Note: the PDK is modified. The flow below ran on ASAP7 with modified .lib files, in which the cells' delays, pin capacitances and power were randomly rescaled. The results are therefore not those of the original ASAP7. The other PDK files (.lef, .gds, wire RC) are unchanged.

--- src/rtl/muldiv_sequencer.sv ---
// muldiv_sequencer: iterative radix-2 multiply/divide unit owning HI/LO.
// One shift-add (multiply) or restoring shift-subtract (divide) step per
// cycle, followed by a sign-fix phase and a one-cycle HI/LO commit.
//
// Ports:
//   i_clk, i_rst_n      clock, asynchronous active-low reset
//   i_start, i_op       request and op select (00 MULT, 01 MULTU,
//                       10 DIV, 11 DIVU); start sampled only in IDLE
//   i_rs_val, i_rt_val  multiplicand/dividend, multiplier/divisor
//   i_flush             abort in-flight operation, HI/LO untouched
//   i_hilo_rd           MFHI/MFLO in decode this cycle
//   o_busy              operation in RUN or FIX
//   o_done              one-cycle pulse while HI/LO take the result
//   o_hi, o_lo          HI/LO architectural registers
//   o_stall_req         decode must stall its HI/LO read
//   o_div_by_zero       sticky divide-by-zero flag
//
// Build option: define MULDIV_DIV_EN to include the divide datapath.
// Without it DIV/DIVU starts are ignored and o_div_by_zero is 0.

module muldiv_sequencer #(
    parameter int WIDTH = 32,
    parameter int ITER  = 32
) (
    input  logic             i_clk,
    input  logic             i_rst_n,
    input  logic             i_start,
    input  logic [1:0]       i_op,
    input  logic [WIDTH-1:0] i_rs_val,
    input  logic [WIDTH-1:0] i_rt_val,
    input  logic             i_flush,
    input  logic             i_hilo_rd,
    output logic             o_busy,
    output logic             o_done,
    output logic [WIDTH-1:0] o_hi,
    output logic [WIDTH-1:0] o_lo,
    output logic             o_stall_req,
    output logic             o_div_by_zero
);

    localparam int CW = $clog2(ITER + 1);

    typedef enum logic [1:0] {
        S_IDLE,
        S_RUN,
        S_FIX,
        S_DONE
    } state_t;

    state_t r_state;
    state_t w_next;

    logic [CW-1:0]    r_cnt;
    logic             r_fix_ph;
    logic             r_is_div;
    logic             r_neg_lo;
    logic             r_neg_hi;
    logic             r_cin;
    logic [WIDTH-1:0] r_a;
    logic [WIDTH-1:0] r_q;
    logic [WIDTH-1:0] r_m;
    logic [WIDTH-1:0] r_hi;
    logic [WIDTH-1:0] r_lo;

    logic             w_is_div;
    logic             w_op_ok;
    logic             w_accept;
    logic             w_rs_neg;
    logic             w_rt_neg;
    logic [WIDTH-1:0] w_rs_mag;
    logic [WIDTH-1:0] w_rt_mag;
    logic             w_ld_nlo;
    logic             w_ld_nhi;
    logic [WIDTH-1:0] w_ld_q;
    logic [WIDTH-1:0] w_ld_m;
    logic [WIDTH:0]   w_mul_sum;
    logic [WIDTH-1:0] w_mul_a;
    logic [WIDTH-1:0] w_mul_q;
    logic [WIDTH-1:0] w_step_a;
    logic [WIDTH-1:0] w_step_q;
    logic             w_commit;

    // Signed ops work on magnitudes; op[0]=0 selects the signed forms.
    assign w_rs_neg = i_rs_val[WIDTH-1] & ~i_op[0];
    assign w_rt_neg = i_rt_val[WIDTH-1] & ~i_op[0];
    assign w_rs_mag = w_rs_neg ? (~i_rs_val + WIDTH'(1)) : i_rs_val;
    assign w_rt_mag = w_rt_neg ? (~i_rt_val + WIDTH'(1)) : i_rt_val;

    // Multiply step: {A,Q} holds the partial product, Q shifts out the
    // multiplier LSB-first.
    assign w_mul_sum = {1'b0, r_a} + (r_q[0] ? {1'b0, r_m} : '0);
    assign w_mul_a   = w_mul_sum[WIDTH:1];
    assign w_mul_q   = {w_mul_sum[0], r_q[WIDTH-1:1]};

`ifdef MULDIV_DIV_EN
    logic             w_rt_zero;
    logic [WIDTH:0]   w_div_r;
    logic [WIDTH:0]   w_div_d;
    logic             w_div_ok;
    logic [WIDTH-1:0] w_div_a;
    logic [WIDTH-1:0] w_div_q;
    logic             r_dbz;

    assign w_is_div  = i_op[1];
    assign w_op_ok   = 1'b1;
    assign w_rt_zero = (i_rt_val == '0);

    // Restoring divide: A is the partial remainder, Q shifts the
    // dividend out and the quotient bits in.
    assign w_div_r  = {r_a, r_q[WIDTH-1]};
    assign w_div_d  = w_div_r - {1'b0, r_m};
    assign w_div_ok = ~w_div_d[WIDTH];
    assign w_div_a  = w_div_ok ? w_div_d[WIDTH-1:0] : w_div_r[WIDTH-1:0];
    assign w_div_q  = {r_q[WIDTH-2:0], w_div_ok};

    assign w_step_a = r_is_div ? w_div_a : w_mul_a;
    assign w_step_q = r_is_div ? w_div_q : w_mul_q;

    // A zero divisor runs the raw dividend through with no sign fix:
    // the loop then leaves A = rs_val and Q = all ones.
    always_comb begin
        w_ld_q   = w_rt_mag;
        w_ld_m   = w_rs_mag;
        w_ld_nlo = w_rs_neg ^ w_rt_neg;
        w_ld_nhi = w_rs_neg ^ w_rt_neg;
        if (w_is_div) begin
            w_ld_m = w_rt_mag;
            if (w_rt_zero) begin
                w_ld_q   = i_rs_val;
                w_ld_nlo = 1'b0;
                w_ld_nhi = 1'b0;
            end else begin
                w_ld_q   = w_rs_mag;
                w_ld_nhi = w_rs_neg;
            end
        end
    end

    always_ff @(posedge i_clk or negedge i_rst_n) begin
        if (!i_rst_n) begin
            r_dbz <= 1'b0;
        end else if (w_accept && w_is_div) begin
            r_dbz <= w_rt_zero;
        end
    end

    assign o_div_by_zero = r_dbz;
`else
    assign w_is_div = 1'b0;
    assign w_op_ok  = ~i_op[1];
    assign w_step_a = w_mul_a;
    assign w_step_q = w_mul_q;

    always_comb begin
        w_ld_q   = w_rt_mag;
        w_ld_m   = w_rs_mag;
        w_ld_nlo = w_rs_neg ^ w_rt_neg;
        w_ld_nhi = w_rs_neg ^ w_rt_neg;
    end

    assign o_div_by_zero = 1'b0;
`endif

    assign w_accept = (r_state == S_IDLE) & i_start & ~i_flush & w_op_ok;
    assign w_commit = (r_state == S_DONE) & ~i_flush;

    always_ff @(posedge i_clk or negedge i_rst_n) begin
        if (!i_rst_n) begin
            r_state <= S_IDLE;
        end else begin
            r_state <= w_next;
        end
    end

    always_comb begin
        w_next = r_state;
        o_busy = 1'b0;
        o_done = 1'b0;
        unique case (r_state)
            S_IDLE: begin
                if (w_accept) begin
                    w_next = S_RUN;
                end
            end
            S_RUN: begin
                o_busy = 1'b1;
                if (r_cnt == '0) begin
                    w_next = S_FIX;
                end
            end
            S_FIX: begin
                o_busy = 1'b1;
                if (r_fix_ph) begin
                    w_next = S_DONE;
                end
            end
            S_DONE: begin
                o_done = ~i_flush;
                w_next = S_IDLE;
            end
            default: begin
                w_next = S_IDLE;
            end
        endcase
        if (i_flush) begin
            w_next = S_IDLE;
        end
    end

    // Sign fix is split into two WIDTH-wide halves so only WIDTH-bit
    // incrementers are needed: low half first, its carry feeds the high.
    always_ff @(posedge i_clk or negedge i_rst_n) begin
        if (!i_rst_n) begin
            r_cnt    <= '0;
            r_fix_ph <= 1'b0;
            r_is_div <= 1'b0;
            r_neg_lo <= 1'b0;
            r_neg_hi <= 1'b0;
            r_cin    <= 1'b0;
            r_a      <= '0;
            r_q      <= '0;
            r_m      <= '0;
            r_hi     <= '0;
            r_lo     <= '0;
        end else begin
            unique case (r_state)
                S_IDLE: begin
                    if (w_accept) begin
                        r_cnt    <= CW'(ITER - 1);
                        r_fix_ph <= 1'b0;
                        r_is_div <= w_is_div;
                        r_cin    <= 1'b1;
                        r_a      <= '0;
                        r_q      <= w_ld_q;
                        r_m      <= w_ld_m;
                        r_neg_lo <= w_ld_nlo;
                        r_neg_hi <= w_ld_nhi;
                    end
                end
                S_RUN: begin
                    if (r_cnt != '0) begin
                        r_cnt <= r_cnt - CW'(1);
                    end
                    r_a <= w_step_a;
                    r_q <= w_step_q;
                end
                S_FIX: begin
                    r_fix_ph <= 1'b1;
                    if (!r_fix_ph) begin
                        if (r_neg_lo) begin
                            r_q <= ~r_q + WIDTH'(1);
                        end
                        r_cin <= r_is_div | (r_q == '0);
                    end else if (r_neg_hi) begin
                        r_a <= ~r_a + {{(WIDTH-1){1'b0}}, r_cin};
                    end
                end
                S_DONE: begin
                    if (w_commit) begin
                        r_hi <= r_a;
                        r_lo <= r_q;
                    end
                end
                default: begin
                end
            endcase
        end
    end

    // The result is visible on hi/lo during the done cycle itself.
    assign o_hi = w_commit ? r_a : r_hi;
    assign o_lo = w_commit ? r_q : r_lo;

    assign o_stall_req = i_rst_n & i_hilo_rd &
                         (o_busy | (r_state == S_DONE) |
                          ((r_state == S_IDLE) & i_start));

endmodule

--- config.mk ---
export PLATFORM = asap7
export DESIGN_NAME = muldiv_sequencer
export DESIGN_NICKNAME = d
export VERILOG_FILES = /design/src/rtl/muldiv_sequencer.sv
export SDC_FILE = /design/constraint.sdc
export NUM_CORES = 1
export LEC_CHECK = 0
export BC_NLDM_LIB_FILES = /design/modified/asap7sc7p5t_AO_RVT_FF_nldm_211120.lib /design/modified/asap7sc7p5t_INVBUF_RVT_FF_nldm_220122.lib /design/modified/asap7sc7p5t_OA_RVT_FF_nldm_211120.lib /design/modified/asap7sc7p5t_SIMPLE_RVT_FF_nldm_211120.lib /design/modified/asap7sc7p5t_SEQ_RVT_FF_nldm_220123.lib
export BUFFER_PORTS_ARGS = -buffer_cell BUFx3_ASAP7_75t_R
export CORE_MARGIN = 0.5
export CORE_UTILIZATION = 38
export CORNER = BC
export DETAILED_ROUTE_END_ITERATION = 10
export PLACE_DENSITY = 0.54
export SYNTH_ARGS = -nofsm -noshare
export SYNTH_HDL_FRONTEND = slang
export SYNTH_SLANG_ARGS = --single-unit
--- constraint.sdc ---
# times in ps, capacitances in fF
create_clock -name i_clk -period 550 [get_ports i_clk]
set_input_delay 137.5 -clock i_clk [delete_from_list [all_inputs] [get_ports i_clk]]
set_output_delay 137.5 -clock i_clk [all_outputs]
set_load 3 [all_outputs]
--- asap7_excerpts/config.mk ---
# Excerpt of asap7/config.mk
# The design's config.mk overrides what is set with ?=.
export DONT_USE_CELLS          = *x1p*_ASAP7* *xp*_ASAP7*
export DONT_USE_CELLS          += SDF* ICG*
export IO_PLACER_H             ?= M4
export IO_PLACER_V             ?= M5
export MIN_ROUTING_LAYER       ?= M2
export MIN_CLK_ROUTING_LAYER   ?= M4
export MAX_ROUTING_LAYER       ?= M7
--- asap7_excerpts/tech.lef ---
# Excerpt of asap7/lef/asap7_tech_1x_201209.lef
LAYER M2
  TYPE ROUTING ;
  DIRECTION HORIZONTAL ;
  WIDTH 0.018 ;
  PITCH 0.045 0.036 ;
END M2
LAYER M3
  TYPE ROUTING ;
  DIRECTION VERTICAL ;
  PITCH 0.036 ;
  WIDTH 0.018 ;
END M3
LAYER M4
  TYPE ROUTING ;
  DIRECTION HORIZONTAL ;
  PITCH 0.048 ;
  WIDTH 0.024 ;
END M4
LAYER M5
  TYPE ROUTING ;
  DIRECTION VERTICAL ;
  PITCH 0.048 ;
  WIDTH 0.024 ;
END M5
LAYER M6
  TYPE ROUTING ;
  DIRECTION HORIZONTAL ;
  PITCH 0.064 ;
  WIDTH 0.032 ;
END M6
LAYER M7
  TYPE ROUTING ;
  DIRECTION VERTICAL ;
  PITCH 0.064 ;
  WIDTH 0.032 ;
  TYPE ROUTING ;
  DIRECTION VERTICAL ;
END M7
# Excerpt of asap7/lef/asap7sc7p5t_28_R_1x_220121a.lef
SITE asap7sc7p5t
  CLASS CORE ;
  SIZE 0.054 BY 0.270 ;
END asap7sc7p5t
--- asap7_excerpts/setRC.tcl ---
# Excerpt of asap7/setRC.tcl
# kohm/um and fF/um, for estimates until the routed wires are extracted.
set_layer_rc -layer M2 -resistance 4.62311E-02 -capacitance 1.84542E-01
set_layer_rc -layer M3 -resistance 3.63251E-02 -capacitance 1.53955E-01
set_layer_rc -layer M4 -resistance 2.03083E-02 -capacitance 1.89434E-01
set_layer_rc -layer M5 -resistance 1.93005E-02 -capacitance 1.71593E-01
set_layer_rc -layer M6 -resistance 1.18619E-02 -capacitance 1.76146E-01
set_layer_rc -layer M7 -resistance 1.25311E-02 -capacitance 1.47030E-01
set_wire_rc -signal -resistance 3.23151E-02 -capacitance 1.73323E-01
set_wire_rc -clock -resistance 5.13971E-02 -capacitance 1.44549E-01
--- asap7_excerpts/modified/cells.lib ---
/* modified .lib: these are not the original PDK's values */
/* Excerpt of the modified library that the flow read. Cells: for some kinds of gate, the type with
   the most total area after synthesis of run 1. It also covers part of the worst setup path after
   synthesis of run 1. Some of that path's arcs have their delay table, with only the index points
   near the path's slews and loads. Further tables are examples, with their first few index points
   only. All files have the units and conditions of the first. Other cells, attributes and tables
   are omitted. */
/* /design/modified/asap7sc7p5t_AO_RVT_FF_nldm_211120.lib (modified) */
library (asap7sc7p5t_AO_RVT_FF_nldm_211120) {
  delay_model : table_lookup;
  capacitive_load_unit (1,ff);
  leakage_power_unit : "1pW";
  time_unit : "1ps";
  voltage_unit : "1V";
  nom_voltage : 0.77;
  lu_table_template (delay_template_7x7_x1) {
    variable_1 : input_net_transition;
    variable_2 : total_output_net_capacitance;
  }
  cell (AO21x2_ASAP7_75t_R) {
    area : 0.10206;
    pin (Y) {
      direction : output;
      function : "(A1 * A2) + (B)";
      timing () {
        related_pin : "A2";
        timing_sense : positive_unate;
        timing_type : combinational;
        cell_fall (delay_template_7x7_x1) {
          index_1 ("10, 20");
          index_2 ("1.44, 2.88");
          values ( \
            "13.9072, 15.811", \
            "16.2528, 18.131" \
          );
        }
      }
    }
    pin (A1) {
      direction : input;
      capacitance : 0.892274;
      rise_capacitance : 0.892274;
      fall_capacitance : 0.882586;
    }
    pin (A2) {
      direction : input;
      capacitance : 0.915204;
      rise_capacitance : 0.915094;
      fall_capacitance : 0.915204;
    }
    pin (B) {
      direction : input;
      capacitance : 0.915568;
      rise_capacitance : 0.905207;
      fall_capacitance : 0.915568;
    }
  }
  cell (AOI21x1_ASAP7_75t_R) {
    area : 0.11664;
    leakage_power () {
      value : 121.997;
    }
    pin (Y) {
      direction : output;
      function : "(!A1 * !B) + (!A2 * !B)";
    }
    pin (A1) {
      direction : input;
      capacitance : 1.7853;
      rise_capacitance : 1.76152;
      fall_capacitance : 1.7853;
    }
    pin (A2) {
      direction : input;
      capacitance : 1.56927;
      rise_capacitance : 1.56793;
      fall_capacitance : 1.56927;
    }
    pin (B) {
      direction : input;
      capacitance : 1.78793;
      rise_capacitance : 1.78793;
      fall_capacitance : 1.78435;
    }
  }
}
/* /design/modified/asap7sc7p5t_INVBUF_RVT_FF_nldm_220122.lib (modified) */
library (asap7sc7p5t_INVBUF_RVT_FF_nldm_211120) {
  lu_table_template (delay_template_7x7_x1) {
    variable_1 : input_net_transition;
    variable_2 : total_output_net_capacitance;
  }
  cell (BUFx2_ASAP7_75t_R) {
    area : 0.0729;
    leakage_power () {
      value : 153.082;
    }
    pin (Y) {
      direction : output;
      function : "A";
      timing () {
        related_pin : "A";
        timing_sense : positive_unate;
        timing_type : combinational;
        cell_rise (delay_template_7x7_x1) {
          index_1 ("5, 10, 20");
          index_2 ("1.44, 2.88");
          values ( \
            "8.34145, 9.84477", \
            "9.34375, 10.8432", \
            "11.12, 12.6101" \
          );
        }
      }
    }
    pin (A) {
      direction : input;
      capacitance : 0.600124;
      rise_capacitance : 0.600124;
      fall_capacitance : 0.599774;
    }
  }
  cell (INVx1_ASAP7_75t_R) {
    area : 0.04374;
    leakage_power () {
      value : 60.9923;
    }
    pin (Y) {
      direction : output;
      function : "!A";
      timing () {
        related_pin : "A";
        timing_sense : negative_unate;
        timing_type : combinational;
        cell_rise (delay_template_7x7_x1) {
          index_1 ("5, 10");
          index_2 ("0.72, 1.44");
          values ( \
            "2.88291, 3.9791", \
            "3.70332, 4.91255" \
          );
        }
      }
    }
    pin (A) {
      direction : input;
      capacitance : 0.902505;
      rise_capacitance : 0.902455;
      fall_capacitance : 0.902505;
    }
  }
}
/* /design/modified/asap7sc7p5t_OA_RVT_FF_nldm_211120.lib (modified) */
library (asap7sc7p5t_OA_RVT_FF_nldm_211120) {
  lu_table_template (delay_template_7x7_x1) {
    variable_1 : input_net_transition;
    variable_2 : total_output_net_capacitance;
  }
  power_lut_template (power_template_7x7_x1) {
    variable_1 : input_transition_time;
    variable_2 : total_output_net_capacitance;
  }
  cell (OA211x2_ASAP7_75t_R) {
    area : 0.11664;
    pin (Y) {
      direction : output;
      function : "(A1 * B * C) + (A2 * B * C)";
      timing () {
        related_pin : "A2";
        timing_sense : positive_unate;
        timing_type : combinational;
        cell_fall (delay_template_7x7_x1) {
          index_1 ("5, 10");
          index_2 ("1.44, 2.88");
          values ( \
            "18.7, 21.0496", \
            "19.7883, 22.1286" \
          );
        }
      }
    }
    pin (A1) {
      direction : input;
      capacitance : 0.595283;
      rise_capacitance : 0.590303;
      fall_capacitance : 0.595283;
    }
    pin (A2) {
      direction : input;
      capacitance : 0.627461;
      rise_capacitance : 0.627074;
      fall_capacitance : 0.627461;
    }
    pin (B) {
      direction : input;
      capacitance : 0.480719;
      rise_capacitance : 0.480719;
      fall_capacitance : 0.47332;
    }
    pin (C) {
      direction : input;
      capacitance : 0.491987;
      rise_capacitance : 0.491987;
      fall_capacitance : 0.483056;
    }
  }
  cell (OA21x2_ASAP7_75t_R) {
    area : 0.10206;
    leakage_power () {
      value : 137.336;
    }
    pin (Y) {
      direction : output;
      function : "(A1 * B) + (A2 * B)";
      internal_power () {
        related_pin : "B";
        when : "(!A1 * A2)";
        rise_power (power_template_7x7_x1) {
          index_1 ("5, 10, 20");
          index_2 ("1.44, 2.88, 5.76");
          values ( \
            "0.190146, 0.198946, 0.208751", \
            "0.184979, 0.193195, 0.203522", \
            "0.180814, 0.186693, 0.190315" \
          );
        }
      }
    }
    pin (A1) {
      direction : input;
      capacitance : 0.680193;
      rise_capacitance : 0.671132;
      fall_capacitance : 0.680193;
    }
    pin (A2) {
      direction : input;
      capacitance : 0.713339;
      rise_capacitance : 0.713339;
      fall_capacitance : 0.713263;
    }
    pin (B) {
      direction : input;
      capacitance : 0.699953;
      rise_capacitance : 0.699953;
      fall_capacitance : 0.692177;
    }
  }
}
/* /design/modified/asap7sc7p5t_SIMPLE_RVT_FF_nldm_211120.lib (modified) */
library (asap7sc7p5t_SIMPLE_RVT_FF_nldm_250407) {
  lu_table_template (delay_template_7x7) {
    variable_1 : input_net_transition;
    variable_2 : total_output_net_capacitance;
  }
  power_lut_template (power_template_7x7) {
    variable_1 : input_transition_time;
    variable_2 : total_output_net_capacitance;
  }
  cell (AND2x2_ASAP7_75t_R) {
    area : 0.08748;
    cell_leakage_power : 153.534;
    leakage_power () {
      value : 153.534;
    }
    pin (Y) {
      direction : output;
      function : "(A * B)";
      timing () {
        related_pin : "B";
        timing_sense : positive_unate;
        timing_type : combinational;
        cell_fall (delay_template_7x7) {
          index_1 ("5, 10");
          index_2 ("1.44, 2.88, 5.76");
          values ( \
            "11.84, 13.7467, 16.994", \
            "13.2358, 15.1427, 18.393" \
          );
        }
      }
    }
    pin (A) {
      direction : input;
      capacitance : 0.780427;
      rise_capacitance : 0.780427;
      fall_capacitance : 0.764846;
    }
    pin (B) {
      direction : input;
      capacitance : 0.796275;
      rise_capacitance : 0.795072;
      fall_capacitance : 0.796275;
    }
  }
  cell (MAJx2_ASAP7_75t_R) {
    area : 0.13122;
    cell_leakage_power : 342.872;
    leakage_power () {
      value : 342.872;
    }
    pin (Y) {
      direction : output;
      function : "(A * B) + (A * C) + (B * C)";
      timing () {
        related_pin : "A";
        timing_sense : positive_unate;
        timing_type : combinational;
        cell_rise (delay_template_7x7) {
          index_1 ("5, 10");
          index_2 ("1.44, 2.88, 5.76");
          values ( \
            "16.4109, 18.9499, 23.2933", \
            "17.8372, 20.3722, 24.7051" \
          );
        }
      }
    }
    pin (A) {
      direction : input;
      capacitance : 0.838313;
      rise_capacitance : 0.838313;
      fall_capacitance : 0.837924;
    }
    pin (B) {
      direction : input;
      capacitance : 1.58839;
      rise_capacitance : 1.57436;
      fall_capacitance : 1.58839;
    }
    pin (C) {
      direction : input;
      capacitance : 1.36787;
      rise_capacitance : 1.36463;
      fall_capacitance : 1.36787;
    }
  }
  cell (NAND2x1_ASAP7_75t_R) {
    area : 0.08748;
    cell_leakage_power : 184.748;
    leakage_power () {
      value : 184.748;
    }
    pin (Y) {
      direction : output;
      function : "(!A) + (!B)";
      timing () {
        related_pin : "A";
        timing_sense : negative_unate;
        timing_type : combinational;
        cell_rise (delay_template_7x7) {
          index_1 ("5, 10");
          index_2 ("0.72, 1.44, 2.88");
          values ( \
            "4.42032, 5.5616, 7.7801", \
            "5.35457, 6.50267, 8.73628" \
          );
        }
      }
    }
    pin (A) {
      direction : input;
      capacitance : 1.55373;
      rise_capacitance : 1.55373;
      fall_capacitance : 1.50525;
    }
    pin (B) {
      direction : input;
      capacitance : 1.55599;
      rise_capacitance : 1.55367;
      fall_capacitance : 1.55599;
    }
  }
  cell (NOR2x1_ASAP7_75t_R) {
    area : 0.08748;
    cell_leakage_power : 98.6267;
    leakage_power () {
      value : 98.6267;
    }
    pin (Y) {
      direction : output;
      function : "(!A * !B)";
      timing () {
        related_pin : "A";
        timing_sense : negative_unate;
        timing_type : combinational;
        cell_rise (delay_template_7x7) {
          index_1 ("5, 10, 20");
          index_2 ("0.72, 1.44, 2.88");
          values ( \
            "3.84408, 4.91434, 7.00762", \
            "4.53456, 5.63898, 7.74273", \
            "5.42412, 6.74089, 9.0785" \
          );
        }
      }
    }
    pin (A) {
      direction : input;
      capacitance : 1.35091;
      rise_capacitance : 1.30541;
      fall_capacitance : 1.35091;
    }
    pin (B) {
      direction : input;
      capacitance : 1.3692;
      rise_capacitance : 1.3692;
      fall_capacitance : 1.36677;
    }
  }
  cell (OR3x1_ASAP7_75t_R) {
    area : 0.08748;
    cell_leakage_power : 121.587;
    leakage_power () {
      value : 121.587;
    }
    pin (Y) {
      direction : output;
      function : "(A) + (B) + (C)";
    }
    pin (A) {
      direction : input;
      capacitance : 0.653695;
      rise_capacitance : 0.653695;
      fall_capacitance : 0.652467;
    }
    pin (B) {
      direction : input;
      capacitance : 0.613187;
      rise_capacitance : 0.60146;
      fall_capacitance : 0.613187;
    }
    pin (C) {
      direction : input;
      capacitance : 0.646268;
      rise_capacitance : 0.633163;
      fall_capacitance : 0.646268;
    }
  }
  cell (OR4x2_ASAP7_75t_R) {
    area : 0.11664;
    pin (Y) {
      direction : output;
      function : "(A) + (B) + (C) + (D)";
      timing () {
        related_pin : "C";
        timing_sense : positive_unate;
        timing_type : combinational;
        cell_fall (delay_template_7x7) {
          index_1 ("10, 20, 40, 80");
          index_2 ("2.88, 5.76");
          values ( \
            "34.259, 39.3467", \
            "35.9353, 41.0229", \
            "39.2174, 44.3133", \
            "44.5143, 49.787" \
          );
        }
      }
    }
    pin (A) {
      direction : input;
      capacitance : 0.656953;
      rise_capacitance : 0.656953;
      fall_capacitance : 0.655805;
    }
    pin (B) {
      direction : input;
      capacitance : 0.61397;
      rise_capacitance : 0.602273;
      fall_capacitance : 0.61397;
    }
    pin (C) {
      direction : input;
      capacitance : 0.611683;
      rise_capacitance : 0.599487;
      fall_capacitance : 0.611683;
    }
    pin (D) {
      direction : input;
      capacitance : 0.629715;
      rise_capacitance : 0.616013;
      fall_capacitance : 0.629715;
    }
  }
  cell (TIEHIx1_ASAP7_75t_R) {
    area : 0.04374;
    cell_leakage_power : 1.6951;
    leakage_power () {
      value : 1.6951;
    }
    pin (H) {
      direction : output;
      function : "1";
    }
  }
  cell (XNOR2x2_ASAP7_75t_R) {
    area : 0.16038;
    cell_leakage_power : 245.44;
    leakage_power () {
      value : 245.44;
    }
    pin (Y) {
      direction : output;
      function : "(A * B) + (!A * !B)";
      timing () {
        related_pin : "A";
        timing_sense : non_unate;
        timing_type : combinational;
        cell_rise (delay_template_7x7) {
          index_1 ("5, 10");
          index_2 ("1.44, 2.88, 5.76");
          values ( \
            "18.6618, 20.7024, 24.3662", \
            "19.7016, 21.7472, 25.4072" \
          );
        }
      }
      internal_power () {
        related_pin : "B";
        rise_power (power_template_7x7) {
          index_1 ("5, 10, 20");
          index_2 ("1.44, 2.88");
          values ( \
            "1.0122, 1.02817", \
            "1.00253, 1.01754", \
            "0.996664, 1.01198" \
          );
        }
      }
    }
    pin (A) {
      direction : input;
      capacitance : 1.14717;
      rise_capacitance : 1.14038;
      fall_capacitance : 1.14717;
    }
    pin (B) {
      direction : input;
      capacitance : 1.0752;
      rise_capacitance : 1.0752;
      fall_capacitance : 0.97331;
    }
  }
}
/* /design/modified/asap7sc7p5t_SEQ_RVT_FF_nldm_220123.lib (modified) */
library (asap7sc7p5t_SEQ_RVT_FF_nldm_220123) {
  lu_table_template (delay_template_7x7) {
    variable_1 : input_net_transition;
    variable_2 : total_output_net_capacitance;
  }
  power_lut_template (passive_power_template_7x1) {
    variable_1 : input_transition_time;
  }
  cell (DFFASRHQNx1_ASAP7_75t_R) {
    area : 0.37908;
    leakage_power () {
      value : 291.727;
    }
    pin (QN) {
      direction : output;
      function : "IQN";
      timing () {
        related_pin : "CLK";
        timing_sense : non_unate;
        timing_type : rising_edge;
        cell_rise (delay_template_7x7) {
          index_1 ("5, 10, 20");
          index_2 ("0.72, 1.44");
          values ( \
            "35.8356, 39.2615", \
            "37.3052, 40.741", \
            "39.9318, 43.3679" \
          );
        }
      }
    }
    pin (CLK) {
      direction : input;
      capacitance : 0.513215;
      rise_capacitance : 0.513215;
      fall_capacitance : 0.513017;
      internal_power () {
        when : "(!D * !RESETN * !SETN * !QN)";
        rise_power (passive_power_template_7x1) {
          index_1 ("5, 10, 20");
          values ( \
            "0.183975, 0.181313, 0.178735" \
          );
        }
      }
    }
    pin (D) {
      direction : input;
      capacitance : 0.635898;
      rise_capacitance : 0.635898;
      fall_capacitance : 0.632921;
    }
    pin (RESETN) {
      direction : input;
      capacitance : 0.818967;
      rise_capacitance : 0.818967;
      fall_capacitance : 0.816309;
    }
    pin (SETN) {
      direction : input;
      capacitance : 1.18775;
      rise_capacitance : 1.18535;
      fall_capacitance : 1.18775;
    }
    ff (IQN,IQNN) {
      clear : "!SETN";
      clocked_on : "CLK";
      next_state : "!D";
      preset : "!RESETN";
    }
  }
}
The following results are with the modified .lib, not the original.
; ---- Word level (Yosys, flattened, before mapping)
; Index checks and enable logic that the tools add are counted.
[totals]
out_inout_bits = 68
wordCells = 88
reg_bits = 171
inputBits = 71
[classes]
n_eq_ne = 11
n_mux = 28
n_reduce_logical = 15
n_addsub = 6
bitwise_logic = 18
[ops]
columns = operator, n
row1 = 2-to-1 mux 32 bit, 11
row2 = one-hot mux 32 bit (3 select lines), 2
row3 = inverter 32 bit, 4
row4 = adder 32 x 1 -> 32 bit (second input constant), 3
row5 = adder 32 x 32 -> 33 bit, 1
row6 = adder 32 x 1 -> 32 bit, 1
row7 = logical NOT 32 bit, 1
row8 = 2-to-1 mux 6 bit, 2
row9 = one-hot mux 6 bit (2 select lines), 1
row10 = != test 2 bit (second input constant), 5
row11 = != test 3 bit (second input constant), 3
row12 = AND reduction 3 bit, 3
row13 = AND 1 bit, 8
row14 = 2-to-1 mux 2 bit, 4
row15 = one-hot mux 2 bit (4 select lines), 1
row16 = AND reduction 4 bit, 2
row17 = logical NOT 6 bit, 1
row18 = nonzero test 6 bit, 1
row19 = subtractor 6 x 1 -> 6 bit (second input constant), 1
row20 = 2-to-1 mux 1 bit, 5
row21 = equality test 2 bit (second input constant), 2
row22 = one-hot mux 1 bit (2 select lines), 2
row23 = AND reduction 2 bit, 2
row24 = nonzero test 2 bit, 2
row25 = 7 further kinds, 10

; ---- Longest topological paths before layout
; Gate-level depths: netlist of run 1.
[depth]
ltp_word = 7
depth_mapped = 17
mapped_depth_nobuf = 12

; ---- Least setup slack after synthesis of run 1
; No wires, ideal clock.
[synth_timing]
path_type = input -> register
from = input i_rt_val[9]
to = register r_q[31]
cell_stages = 9
t_arrival_ps = 366.8
required_time_ps = 535.2
slack_ps = 168.4
path_cell_list = OR4x2 -> OR5x2 -> OR4x2 -> OR4x2 -> OR3x1 -> AND2x2 -> OA211x2 -> AO21x2 -> AOI22x1
[synth_between]
elab_chain_cells = 5
[synth_rtl]
columns = item, line
row1 = "start, declared", 30  ; input logic [WIDTH-1:0] i_rt_val,
row2 = inverter 32 bit, 87  ; assign w_rt_mag = w_rt_neg ? (~i_rt_val + WIDTH'(1)) : i_rt_val;
row3 = adder 32 x 1 -> 32 bit, 87
row4 = 2-to-1 mux 32 bit, 87
row5 = 2-to-1 mux 32 bit, 228  ; if (w_accept) begin
row6 = one-hot mux 32 bit (3 select lines), 226  ; unique case (r_state)
row7 = "end signal, assigned", 234  ; r_q <= w_ld_q;
row8 = "end signal, assigned", 245  ; r_q <= w_step_q;
row9 = "end signal, assigned", 251  ; r_q <= ~r_q + WIDTH'(1);
row10 = "end, declared", 60  ; logic [WIDTH-1:0] r_q;
; No other way between the ends. The select of a mux whose other input is x is not followed.
; A chain may end at the register's enable or synchronous reset.

; ---- Worst setup path in the final report of run 1
[layout_timing]
from = input i_flush
to = output o_lo[15]
[layout_between]
elab_chain_cells = 3
[layout_rtl]
columns = item, line
row1 = "start, declared", 31  ; input logic i_flush,
row2 = inverter 1 bit, 165  ; assign w_commit = (r_state == S_DONE) & ~i_flush;
row3 = AND 1 bit, 165
row4 = 2-to-1 mux 32 bit, n/a
row5 = "end, declared", 36  ; output logic [WIDTH-1:0] o_lo,
; No other way between the ends.

; ---- Cells and area after synthesis of run 1, for the excerpt's cell types
[synth_cells_by_type]
columns = lib_cell, n, total_area_um2
row1 = DFFASRHQNx1, 171, 64.823
row2 = OA21x2, 186, 18.983
row3 = XNOR2x2, 97, 15.557
row4 = AOI21x1, 92, 10.731
row5 = NAND2x1, 118, 10.323
row6 = BUFx2, 138, 10.060
row7 = AND2x2, 102, 8.923
row8 = NOR2x1, 53, 4.636
row9 = OR3x1, 46, 4.024
row10 = INVx1, 81, 3.543
row11 = OA211x2, 26, 3.033
row12 = MAJx2, 15, 1.968
row13 = OR4x2, 3, 0.350
row14 = AO21x2, 1, 0.102
row15 = TIEHIx1, 1, 0.044
row16 = types not in the excerpt (36), 437, 51.774
row17 = total, 1567, 208.873

; ---- Cell delays on the worst setup path before layout of run 1
; No wires, ideal clock.
[synth_launch]
path_type = input -> register
port_arrival_ps = 137.5
[synth_path_arcs]
columns = lib_cell, arc, edges, input_slew_ps, fanout, load_fF, arc_delay_ps
row1 = OR4x2, D -> Y, fall -> fall, 0.0, 3, 1.92, 30.9
row2 = OR5x2, E -> Y, fall -> fall, 12.9, 5, 4.50, 45.4
row3 = OR4x2, C -> Y, fall -> fall, 21.7, 4, 3.54, 37.4
row4 = OR4x2, D -> Y, fall -> fall, 17.1, 6, 4.81, 39.0
row5 = OR3x1, B -> Y, fall -> fall, 20.3, 1, 0.80, 22.1
row6 = AND2x2, B -> Y, fall -> fall, 8.8, 1, 0.63, 11.8
row7 = OA211x2, A2 -> Y, fall -> fall, 4.7, 2, 2.71, 20.7
row8 = AO21x2, A2 -> Y, fall -> fall, 12.2, 1, 1.92, 15.1
row9 = AOI22x1, A2 -> Y, fall -> rise, 7.2, 1, 0.64, 6.8
[synth_capture]
t_arrival_ps = 366.8
required_time_ps = 535.2
slack_ps = 168.4

The following results are with the modified .lib, not the original.
==> metrics.md, run 1 <==
| Metric | Value |
|---|---|
| Core area | 543 µm² |
| Leakage power | 229 nW |
| DRT M2 WL | 2250 µm |
| DR DRC count | 0 |
| Post-route core utilization | 0.427 |
| CP max FO | 47 |
| # resized after CTS | 0 |
| Detailed Routing Iterations Pass 1 | 5 |
| First-pass GRT wire length | 7420 µm |
| # diodes | 0 |
| Switch share | 0.529 |
| Worst hold path endpoint | r_neg_hi$_DFFE_PN0P_ |
| PD cells | between 10000 and 15000 nW/µm² |
| Hold Startpoint | r_neg_hi$_DFFE_PN0P_ |
| Die area | 598 µm² |
| Clk root buf | BUFx8 |
| Share of layout cells above drive strength 1 | 0.413 |
| Storage element area | approximately 65 µm² |
| Hold Violations, Final | 0 |
| Clock share of power | 0.149 |
| Max-slew violations | 0 |
| Worst min-delay path category | register to register |
| Final GP Congestion | 0.567 |
| Max_cap viols | 0 |
| FMAX | 2240 MHz |
| Unique cell type count in the Yosys netlist | 51 |
| Max clock buf depth | 2 |
| Seq/Total Area, Yosys | 0.310 |
| Worst setup EP type | output port |
| FP Rows | 86 |
| GRT Total Usage | 0.0999 |
| M3 WL post-DR | 2230 µm |
| FILL cells | 2811 |
| 1st-iter DRT viols | 370 |
| Clock Pin Slew Worst Setup and Hold Paths | around 8.3 ps |
| Worst setup SP type | input port |
| Grt ovf | 0 |
| Clock skew | 5.43 ps |
| Largest stage delay, worst path | 58 ps |
| Final Cell Area | ~230 µm² |
| WL per Instance | between 2 and 3 µm |
| I/O pin cnt | 139 |
| Logic pwr share | 0.608 |
| Dominant cell type by area after synthesis | DFFASRHQNx1 |
| Worst path arrival time | 310 ps |
| Outcome | completed |
| Placed cell area | about 220 µm² |
| IO Port Bufs | 137 |
| Area grow syn2layout | 10.9% |
| Mapped Area | 209 µm² |
| # nets final | 1836 |
| TritonCTS clock tree | built |
| Reg2Reg Depth | 9 |
| Via Count | 15400 |
| Min cycle time layout | ~450 ps |
| Chip Width | 24.4 µm |
| Hold Path Depth | 1 |
| Switching power total | 0.00182 W |
| Post-CTS Setup Bufs | 0 |
| Reg-to-Reg End | r_q[30]$_DFFE_PN0P_ |
| Slew margin rel. | 0.414 |
| Pint | 0.00162 W |
| Largest net degree at the start of global routing | 77 |
| Critical Path, Cell by Cell | BUFx3, OR3x4, INVx1, BUFx6f, AOI21x1, BUFx3 |
| Req. time, crit path | ~410 ps |
| Initial Util | 0.385 |
| CTS Hold Bufs | 0 |
| CP max-delay cell | OR3x4 |
| Hpwl dp | 3650 µm |
| Synth Flop Type | DFFASRHQNx1 |
| Tot Pwr | 0.00344 W |
| RSZ-0062 raised after global routing | no |
| Count leader, synth | OA21x2 |
| Clk sinks | 171 |
| Reg2Reg Setup Slack | 199 ps |
| Most common cell on crit path | BUFx3 |
| Vias per cell | 7.88 |
| Routed WL | 4900 µm |
| M4 wire length | around 350 µm |
| Top cells by count, synth | OA21x2, DFFASRHQNx1, BUFx2 |
| Yosys reg bits | approximately 170 |
| Top cell type's share of synthesized area | 0.310 |
| Die Span Y | around 24 µm |
| TNS Setup | 0 ps |
| R2r startpoint | r_q[2]$_DFFE_PN0P_ |
| Sequential share of power | 0.243 |
| Worst-Margin Slew | 187 ps |
| VDD IR max | 4170 µV |
| Async set or reset register ratio after synthesis | 1.00 |
| Routed Antenna Nets | 0 |
| Setup CP Type | input port to output port |
| H-tree depth | 4 |
| Cell count after synthesis | 1567 |
| Vias in the first global route | 13500 |
| Leading post-synthesis cells by cell area | DFFASRHQNx1, OA21x2, XNOR2x2 |
| Area of the multi-input gates | roughly 130 µm² |
| Setup violations, final | 0 |
| Synth Warn # | 1 |
| CTS buffer count | 17 |
| Avg Cell Area, Syn | about 0.13 µm² |
| Clk Latency, worst-skew pair | 42 ps |
| Tcrit/Tclk final | 0.813 |
cells by family after synthesis:
| family | synth area share |
|---|---|
| flip-flops | 0.310 |
| XOR/XNOR | 0.112 |
| other | 0.000419 |
| AO/OA/AOI/OAI | 0.289 |
| AND/OR/NAND/NOR | 0.210 |
| buffers and inverters | 0.0681 |
| adder cells (fa/ha/maj) | 0.0104 |
critical path: cells and delay by family:
family	cells	cell delay, ps
AO/OA/AOI/OAI	1	10
buffers and inverters	4	54
AND/OR/NAND/NOR	1	58
state kept, by name, summed over array words and instances (netlist names), 2 cells and up:
signal	count
r_m	32
r_a	32
r_cnt	6
r_lo	32
r_q	32
r_state	2
r_hi	32
stage by stage:
stage,hold WS [ps],worst slack [ps],std cells
2_1_floorplan,37.5,168,1737
3_3_place_gp,39.9,120,1917
3_5_place_dp,41.0,120,1917
4_1_cts,41.1,120,1949
5_1_grt,41.6,105,1949
6_report,41.1,103,1949
cell type report:
class / instances / share of cell area
Inverter: 81 / 0.0153
Tap cell: 172 / 0.0217
Clock buffer: 18 / 0.0237
Timing Repair Buffer: 152 / 0.0589
Sequential cell: 171 / 0.280
Multi-Input combinational cell: 1169 / 0.560
Tie cell: 172 / 0.0325
Clock inverter: 14 / 0.00787
power groups by stage:
stage / clock [W] / sequential [W] / combinational [W]
2_1_floorplan: 0 / 0.000546 / 0.00208
3_3_place_gp: 0 / 0.000837 / 0.00208
3_5_place_dp: 0 / 0.000837 / 0.00209
4_1_cts: 0.000523 / 0.000834 / 0.00209
5_1_grt: 0.000538 / 0.000856 / 0.00218
6_report: 0.000512 / 0.000837 / 0.00209
metal layers:
| metal | share of wire | global-route usage |
|---|---|---|
| M4 | 0.072 | 0.0235 |
| M5 | 0.015 | 0.0176 |
| M7 | 0 | 0 |
| M6 | 0 | 0 |
| M3 | 0.45 | 0.182 |
| M2 | 0.46 | 0.268 |
layout by cell type (no fill, tap or decap), drive strengths merged, types with 2 or more instances in the layout:
cell type / n
AO32: 25
XOR2: 49
AOI21: 92
OA211: 26
OR3: 52
OA31: 3
OR2: 32
XNOR2: 97
AND3: 69
INV: 93
OA21: 186
AO21: 81
OAI22: 10
AND4: 20
MAJ: 15
DFFASRHQN: 171
OA33: 2
AND5: 10
OA22: 13
NAND2: 118
AOI221: 5
OAI21: 22
AND2: 102
NAND3: 2
TIEHI: 171
NOR3: 3
AO221: 26
BUF: 170
AO31: 4
OR4: 18
OA222: 2
AO211: 3
AO22: 7
CKINVDC: 2
AOI22: 6
AOI211: 9
OR5: 3
NOR2: 53
worst max-delay path by stage:
stage / startpoint / to / slack (ps) / cells past startpoint
finish: i_flush / o_lo[15] / 103 / 6
global route: i_flush / o_hi[16] / 105 / 6
CTS: i_flush / o_lo[15] / 120 / 6
detailed placement: i_flush / o_lo[15] / 120 / 6
global placement: i_flush / o_lo[15] / 120 / 6
floorplan: i_rt_val[9] / r_q[31]$_DFFE_PN0P_ / 168 / 9
No activity file was read; power rests on OpenSTA's default activity.
==> inputs of run 2 (changes only) <==
--- a/config.mk
+++ b/config.mk
@@ -11,7 +11,7 @@
 export CORE_UTILIZATION = 38
 export CORNER = BC
 export DETAILED_ROUTE_END_ITERATION = 10
-export PLACE_DENSITY = 0.54
+export PLACE_DENSITY = 0.56
 export SYNTH_ARGS = -nofsm -noshare
 export SYNTH_HDL_FRONTEND = slang
 export SYNTH_SLANG_ARGS = --single-unit
==> constraint.sdc (replaced) <==
# times in ps, capacitances in fF
create_clock -name i_clk -period 375 [get_ports i_clk]
set_input_delay 93.75 -clock i_clk [delete_from_list [all_inputs] [get_ports i_clk]]
set_output_delay 93.75 -clock i_clk [all_outputs]
set_load 3 [all_outputs]
The following results are with the modified .lib, not the original.
==> metrics.md, run 2 (same netlist as run 1, synthesis figures left out) <==
| Metric | Value |
|---|---|
| Outcome | completed (unchanged) |
| TritonCTS clock tree | built (unchanged) |
| Worst setup EP type | output port (unchanged) |
| Setup CP Type | input port to output port (unchanged) |
| Grt ovf | 0 (unchanged) |
| Setup violations, final | 0 (unchanged) |
| Most common cell on crit path | BUFx3 (unchanged) |
| Final instance count without filler cells | 1985 (was 1949) |
| # resized after CTS | 0 (unchanged) |
| Clock skew | 5.60 ps (was 5.43 ps) |
| Worst path arrival time | 236 ps (was 310 ps) |
| Bufs and invs on worst path | 3 (was 4) |
| CP max FO | 41 (was 47) |
| Largest stage delay, worst path | 42 ps (was 58 ps) |
| Tcrit/Tclk final | 0.878 |
| Via Count | 15300 (was 15400) |
| Family with the most delay on the worst path | simple AND/OR/NAND/NOR gates (unchanged) |
| Worst-Margin Slew | 154 ps (was 187 ps) |
| Routed Antenna Nets | 0 (unchanged) |
| Commonest non-fill, non-tap cell in the layout | OA21x2 (unchanged) |
| Clk root buf | BUFx8 (unchanged) |
| First-pass GRT wire length | 7460 µm (was 7420 µm) |
| Detailed Routing Iterations Pass 1 | 4 (was 5) |
| I/O pin cnt | 139 (unchanged) |
| Slew margin rel. | 0.520 (was 0.414) |
| Critical Path, Cell by Cell | BUFx3, OR3x4, BUFx6f, NAND2x1, OA21x2, BUFx3 (was BUFx3, OR3x4, INVx1, BUFx6f, AOI21x1, BUFx3) |
| CTS buffer count | 17 (unchanged) |
| Max-slew violations | 0 (unchanged) |
| Hold Path Depth | 2 (was 1) |
| Placed Instances | 1954 (was 1917) |
| Hold Startpoint | r_q[6]$_DFFE_PN0P_ (was r_neg_hi$_DFFE_PN0P_) |
| GRT Total Usage | 0.100 (was 0.0999) |
| Min cycle time layout | 329 ps |
| CP max-delay cell | OR3x4 (unchanged) |
| Vias in the first global route | 13700 (was 13500) |
| M3 WL post-DR | 2250 µm (was 2230 µm) |
| Chip Width | 24.4 µm (unchanged) |
| Share of layout cells above drive strength 1 | 0.425 (was 0.413) |
| Clock Pin Slew Worst Setup and Hold Paths | 7 ps (was 8 ps) |
| Tot Pwr | 0.00509 W (was 0.00344 W) |
| Clk Latency, worst-skew pair | 42 ps (about the same) |
| Setup WS pre-CTS | 26.0 ps (was 120 ps) |
| Final GP Congestion | 0.559 (was 0.567) |
| Worst setup SP type | input port (unchanged) |
| M4 wire length | 358 µm (was 352 µm) |
| Req. time, crit path | 281 ps (was 413 ps) |
| PD cells | 21700 nW/µm² (was 14900 nW/µm²) |
| Reg2Reg Depth | 13 (was 9) |
| RSZ-0062 raised after global routing | no (unchanged) |
| Setup ws final | 45.6 ps (was 103 ps) |
| Core area | 543 µm² (unchanged) |
| WL per Instance | 2.45 µm (was 2.51 µm) |
| R2r startpoint | r_a[0]$_DFFE_PN0P_ (was r_q[2]$_DFFE_PN0P_) |
| Leakage power | 235 nW (was 229 nW) |
| TNS Setup | 0 ps (unchanged) |
| CTS Hold Bufs | 0 (unchanged) |
| Area grow syn2layout | 12.3% (was 10.9%) |
| # nets final | 1873 (was 1836) |
| # diodes | 0 (unchanged) |
| Clk sinks | 171 (unchanged) |
| Worst hold path endpoint | r_lo[6]$_DFFE_PN0P_ (was r_neg_hi$_DFFE_PN0P_) |
| IO Port Bufs | 137 (unchanged) |
| VDD IR max | 5080 µV (was 4170 µV) |
| Reg2Reg Setup Slack | 54 ps (was 199 ps) |
| DR DRC count | 0 (unchanged) |
| FP Rows | 86 (unchanged) |
| 1st-iter DRT viols | 397 (was 370) |
| Die Span Y | 24.4 µm (unchanged) |
| Reg-to-Reg End | r_a[21]$_DFFE_PN0P_ (was r_q[30]$_DFFE_PN0P_) |
| Max clock buf depth | 2 (unchanged) |
| Routed WL | 4860 µm (was 4900 µm) |
| DRT M2 WL | 2180 µm (was 2250 µm) |
| Post-CTS Setup Bufs | 0 (unchanged) |
| Hold Violations, Final | 0 (unchanged) |
| Max_cap viols | 0 (unchanged) |
| Vias per cell | 7.73 (was 7.88) |
| FMAX | 3040 MHz |
| Initial Util | 0.385 (unchanged) |
| Largest net degree at the start of global routing | 92 (was 77) |
| Hpwl dp | 3680 µm (was 3650 µm) |
| Die area | 598 µm² (unchanged) |
| H-tree depth | 4 (unchanged) |
| Worst min-delay path category | register to register (unchanged) |
| Most frequent cells in the layout | OA21x2, BUFx3, DFFASRHQNx1, TIEHIx1, NAND2x1 (was OA21x2, DFFASRHQNx1, TIEHIx1) |
==> run 2: worst max-delay path by stage <==
stage / startpoint / to / cells after the start
3_5_place_dp: i_rt_val[6] / r_q[31]$_DFFE_PN0P_ / 10
5_1_grt: r_a[0]$_DFFE_PN0P_ / r_a[21]$_DFFE_PN0P_ / 13
6_report: i_flush / o_hi[18] / 6
4_1_cts: r_a[0]$_DFFE_PN0P_ / r_a[21]$_DFFE_PN0P_ / 13
3_3_place_gp: i_rs_val[3] / r_m[28]$_DFFE_PN0P_ / 10
2_1_floorplan: r_q[0]$_DFFE_PN0P_ / r_a[21]$_DFFE_PN0P_ / 17
==> run 2: layout make-up <==
cell class	instances	area, µm²
clock buffer	20	5.95
multi-input combinational	1169	130
timing repair buffer	189	16.9
tie	172	7.52
fill	2795	308
tap	172	5.02
inverter	81	3.54
clock inverter	11	1.01
sequential	171	64.8
==> run 2: per-stage QoR <==
step           area, µm²  hold WS, ps  utilization
2_1_floorplan        216         37.5            -
3_3_place_gp         228         41.4        0.419
3_5_place_dp         228         41.4        0.419
4_1_cts              235         41.4        0.432
5_1_grt              235         41.1        0.432
6_report             235         40.5        0.432
==> run 2: tightest hold or removal path, delay by kind of cell (launching register included) <==
kind | cells | cell delay, ps
flip-flops | 1 | 36
buffers and inverters | 1 | 13
AO/OA/AOI/OAI | 1 | 6
==> run 2: where the power goes <==
group	switching (W)	internal, W	leakage, nW
Clock	0.000341	0.000413	12.0
Combinational	0.00183	0.00142	192
Sequential	0.000477	0.000619	31.3
==> run 2: layer usage <==
| metal | up-vias | part of all wire | GRT usage |
|---|---|---|---|
| M1 | 5771 | - | - |
| M3 | 737 | 0.46 | 0.185 |
| M7 | - | 0 | 0 |
| M4 | 85 | 0.074 | 0.0227 |
| M6 | 0 | 0 | 0 |
| M2 | 8753 | 0.45 | 0.264 |
| M5 | 0 | 0.016 | 0.0189 |
==> inputs of run 3 (changes only) <==
--- a/config.mk
+++ b/config.mk
@@ -7,11 +7,13 @@
 export LEC_CHECK = 0
 export BC_NLDM_LIB_FILES = /design/modified/asap7sc7p5t_AO_RVT_FF_nldm_211120.lib /design/modified/asap7sc7p5t_INVBUF_RVT_FF_nldm_220122.lib /design/modified/asap7sc7p5t_OA_RVT_FF_nldm_211120.lib /design/modified/asap7sc7p5t_SIMPLE_RVT_FF_nldm_211120.lib /design/modified/asap7sc7p5t_SEQ_RVT_FF_nldm_220123.lib
 export BUFFER_PORTS_ARGS = -buffer_cell BUFx3_ASAP7_75t_R
+export CELL_PAD_IN_SITES_DETAIL_PLACEMENT = 1
+export CELL_PAD_IN_SITES_GLOBAL_PLACEMENT = 1
 export CORE_MARGIN = 0.5
 export CORE_UTILIZATION = 38
 export CORNER = BC
 export DETAILED_ROUTE_END_ITERATION = 10
-export PLACE_DENSITY = 0.56
+export PLACE_DENSITY = 0.67
 export SYNTH_ARGS = -nofsm -noshare
 export SYNTH_HDL_FRONTEND = slang
 export SYNTH_SLANG_ARGS = --single-unit
The following results are with the modified .lib, not the original.
==> metrics.md, run 3 (same netlist as run 1, synthesis figures left out) <==
| Metric | Value |
|---|---|
| Outcome | completed (unchanged) |
| # diodes | 0 (unchanged) |
| Largest net degree at the start of global routing | 91 (was 92) |
| Logic pwr share | 0.639 (was 0.637) |
| Most common cell on crit path | AO221x1 (was BUFx3) |
| IO Port Bufs | 137 (unchanged) |
| Switching power total | 0.00270 W (was 0.00264 W) |
| Worst setup SP type | register (was input port) |
| FMAX | 3050 MHz (was 3040 MHz) |
| Clk root buf | BUFx8 (unchanged) |
| Hpwl dp | 3890 µm (was 3680 µm) |
| Leakage power | 235 nW (about the same) |
| Routed WL | 5150 µm (was 4860 µm) |
| Area grow syn2layout | 12.4% (was 12.3%) |
| Pint | 0.00242 W (was 0.00245 W) |
| Switch share | 0.528 (was 0.519) |
| Vias in the first global route | 14200 (was 13700) |
| CTS Hold Bufs | 0 (unchanged) |
| Clock Pin Slew Worst Setup and Hold Paths | 8 ps (was 7 ps) |
| CP max-delay cell | DFFASRHQNx1 (was OR3x4) |
| Core area | 543 µm² (unchanged) |
| Via Count | 15600 (was 15300) |
| VDD IR max | 5890 µV (was 5080 µV) |
| H-tree depth | 4 (unchanged) |
| Worst path arrival time | 352 ps (was 236 ps) |
| DRT M2 WL | 2330 µm (was 2180 µm) |
| Grt ovf | 0 (unchanged) |
| Tcrit/Tclk final | 0.876 (was 0.878) |
| Die area | 598 µm² (unchanged) |
| Worst min-delay path category | register to register (unchanged) |
| Sequential share of power | 0.215 (about the same) |
| Detailed Routing Iterations Pass 1 | 4 (unchanged) |
| Chip Width | 24.4 µm (unchanged) |
| Setup violations, final | 0 (unchanged) |
| CTS buffer count | 17 (unchanged) |
| Commonest non-fill, non-tap cell in the layout | OA21x2 (unchanged) |
| # resized after CTS | 0 (unchanged) |
| PD cells | 21800 nW/µm² (was 21700 nW/µm²) |
| RSZ-0062 raised after global routing | no (unchanged) |
| Hold Violations, Final | 0 (unchanged) |
| Req. time, crit path | 398 ps (was 281 ps) |
| Clk Latency, worst-skew pair | 42 ps (about the same) |
| Initial Util | 0.385 (unchanged) |
| Clock share of power | 0.146 (was 0.148) |
| FP Rows | 86 (unchanged) |
| GRT Total Usage | 0.106 (was 0.100) |
| 1st-iter DRT viols | 332 (was 397) |
| M3 WL post-DR | 2400 µm (was 2250 µm) |
| Die Span Y | 24.4 µm (unchanged) |
| CP max FO | 6 (was 41) |
| Slew margin rel. | 0.364 (was 0.520) |
| WL per Instance | 2.59 µm (was 2.45 µm) |
| Post-CTS Setup Bufs | 0 (unchanged) |
| First-pass GRT wire length | 7840 µm (was 7460 µm) |
| Max_cap viols | 0 (unchanged) |
| Min cycle time layout | 328 ps (was 329 ps) |
| # nets final | 1874 (was 1873) |
| TNS Setup | 0 ps (unchanged) |
| I/O pin cnt | 139 (unchanged) |
| Setup CP Type | register to register (was input port to output port) |
| Max-slew violations | 0 (unchanged) |
| Share of layout cells above drive strength 1 | 0.425 (about the same) |
| Max Used Layer | M5 (unchanged) |
| M4 wire length | 340 µm (was 358 µm) |
| Routed Antenna Nets | 0 (unchanged) |
| Most frequent cells in the layout | OA21x2, BUFx3, DFFASRHQNx1, TIEHIx1, NAND2x1 (unchanged) |
| TritonCTS clock tree | built (unchanged) |
| Final Cell Area | 235 µm² (about the same) |
| Worst setup EP type | register (was output port) |
| Largest stage delay, worst path | 58 ps (was 42 ps) |
| Clk sinks | 171 (unchanged) |
| Worst-Margin Slew | 203 ps (was 154 ps) |
| DR DRC count | 0 (unchanged) |
| Max clock buf depth | 2 (unchanged) |
| Clock skew | 5.08 ps (was 5.60 ps) |
| Vias per cell | 7.87 (was 7.73) |
| Final GP Congestion | 0.571 (was 0.559) |
| Critical Path, Cell by Cell | INVx1, AND3x1, FAx1, AO221x1, OA221x2, OR3x1, AO221x1, AO21x1, OAI21x1, XNOR2x2, OA211x2, AOI21x1 (was BUFx3, OR3x4, BUFx6f, NAND2x1, OA21x2, BUFx3) |
| Placed cell area | 228 µm² (about the same) |
-- run 3: metrics by stage --
step | utilization | worst slack (ps) | hold WS (ps) | instances | power, W
2_1_floorplan | - | 14.5 | 37.5 | 1737 | 0.00385
3_3_place_gp | 0.419 | 28.1 | 41.5 | 1955 | 0.00434
3_5_place_dp | 0.419 | 25.6 | 41.5 | 1955 | 0.00437
4_1_cts | 0.432 | 47.0 | 40.9 | 1987 | 0.00513
5_1_grt | 0.432 | 37.5 | 42.3 | 1987 | 0.00531
6_report | 0.432 | 46.7 | 41.6 | 1987 | 0.00512
-- run 3: power by group through the flow --
stage / sequential, W / clock, W / combinational [W]
3_3_place_gp: 0.00110 / 0 / 0.00324
5_1_grt: 0.00112 / 0.000781 / 0.00340
3_5_place_dp: 0.00110 / 0 / 0.00327
4_1_cts: 0.00110 / 0.000758 / 0.00328
6_report: 0.00110 / 0.000745 / 0.00327
2_1_floorplan: 0.000801 / 0 / 0.00305
-- run 3: area by class of cell --
| cell class | count | area (µm²) |
|---|---|---|
| Clock buffer | 17 | 5.31 |
| Clock inverter | 15 | 1.88 |
| Fill cell | 3367 | 308 |
| Inverter | 81 | 3.54 |
| Multi-Input combinational cell | 1169 | 130 |
| Sequential cell | 171 | 64.8 |
| Tap cell | 172 | 5.02 |
| Tie cell | 172 | 7.52 |
| Timing Repair Buffer | 190 | 16.9 |
-- run 3: path summary, 6_finish.rpt --
check	endpoint	slack, ps	start	depth (start not counted)
worst max register to register	r_a[21]$_DFFE_PN0P_	47	r_q[0]$_DFFE_PN0P_	12
worst min-delay path	r_hi[19]$_DFFE_PN0P_	42	r_hi[19]$_DFFE_PN0P_	2
worst max-delay path	r_a[21]$_DFFE_PN0P_	47	r_q[0]$_DFFE_PN0P_	12
worst min register to register	r_hi[19]$_DFFE_PN0P_	42	r_hi[19]$_DFFE_PN0P_	2
min in group asynchronous	r_m[17]$_DFFE_PN0P_	50	i_rst_n	1
max in group asynchronous	r_lo[29]$_DFFE_PN0P_	210	i_rst_n	2
-- run 3: worst max-delay path: cells and delay by family (launching register included) --
family                     cells  cell delay [ps]
AOI/OAI and AO/OA              7              132
adders and majority gates      1               29
buffers and inverters          1               11
and+or+nand+nor                2               51
DFF                            1               58
xor gates and xnor gates       1               25
-- run 3: per-layer routing --
metal,vias up,global-route usage
M4,95,0.0227
M5,0,0.0194
M1,5773,-
M3,708,0.197
M6,0,0
M2,9054,0.279
M7,-,0
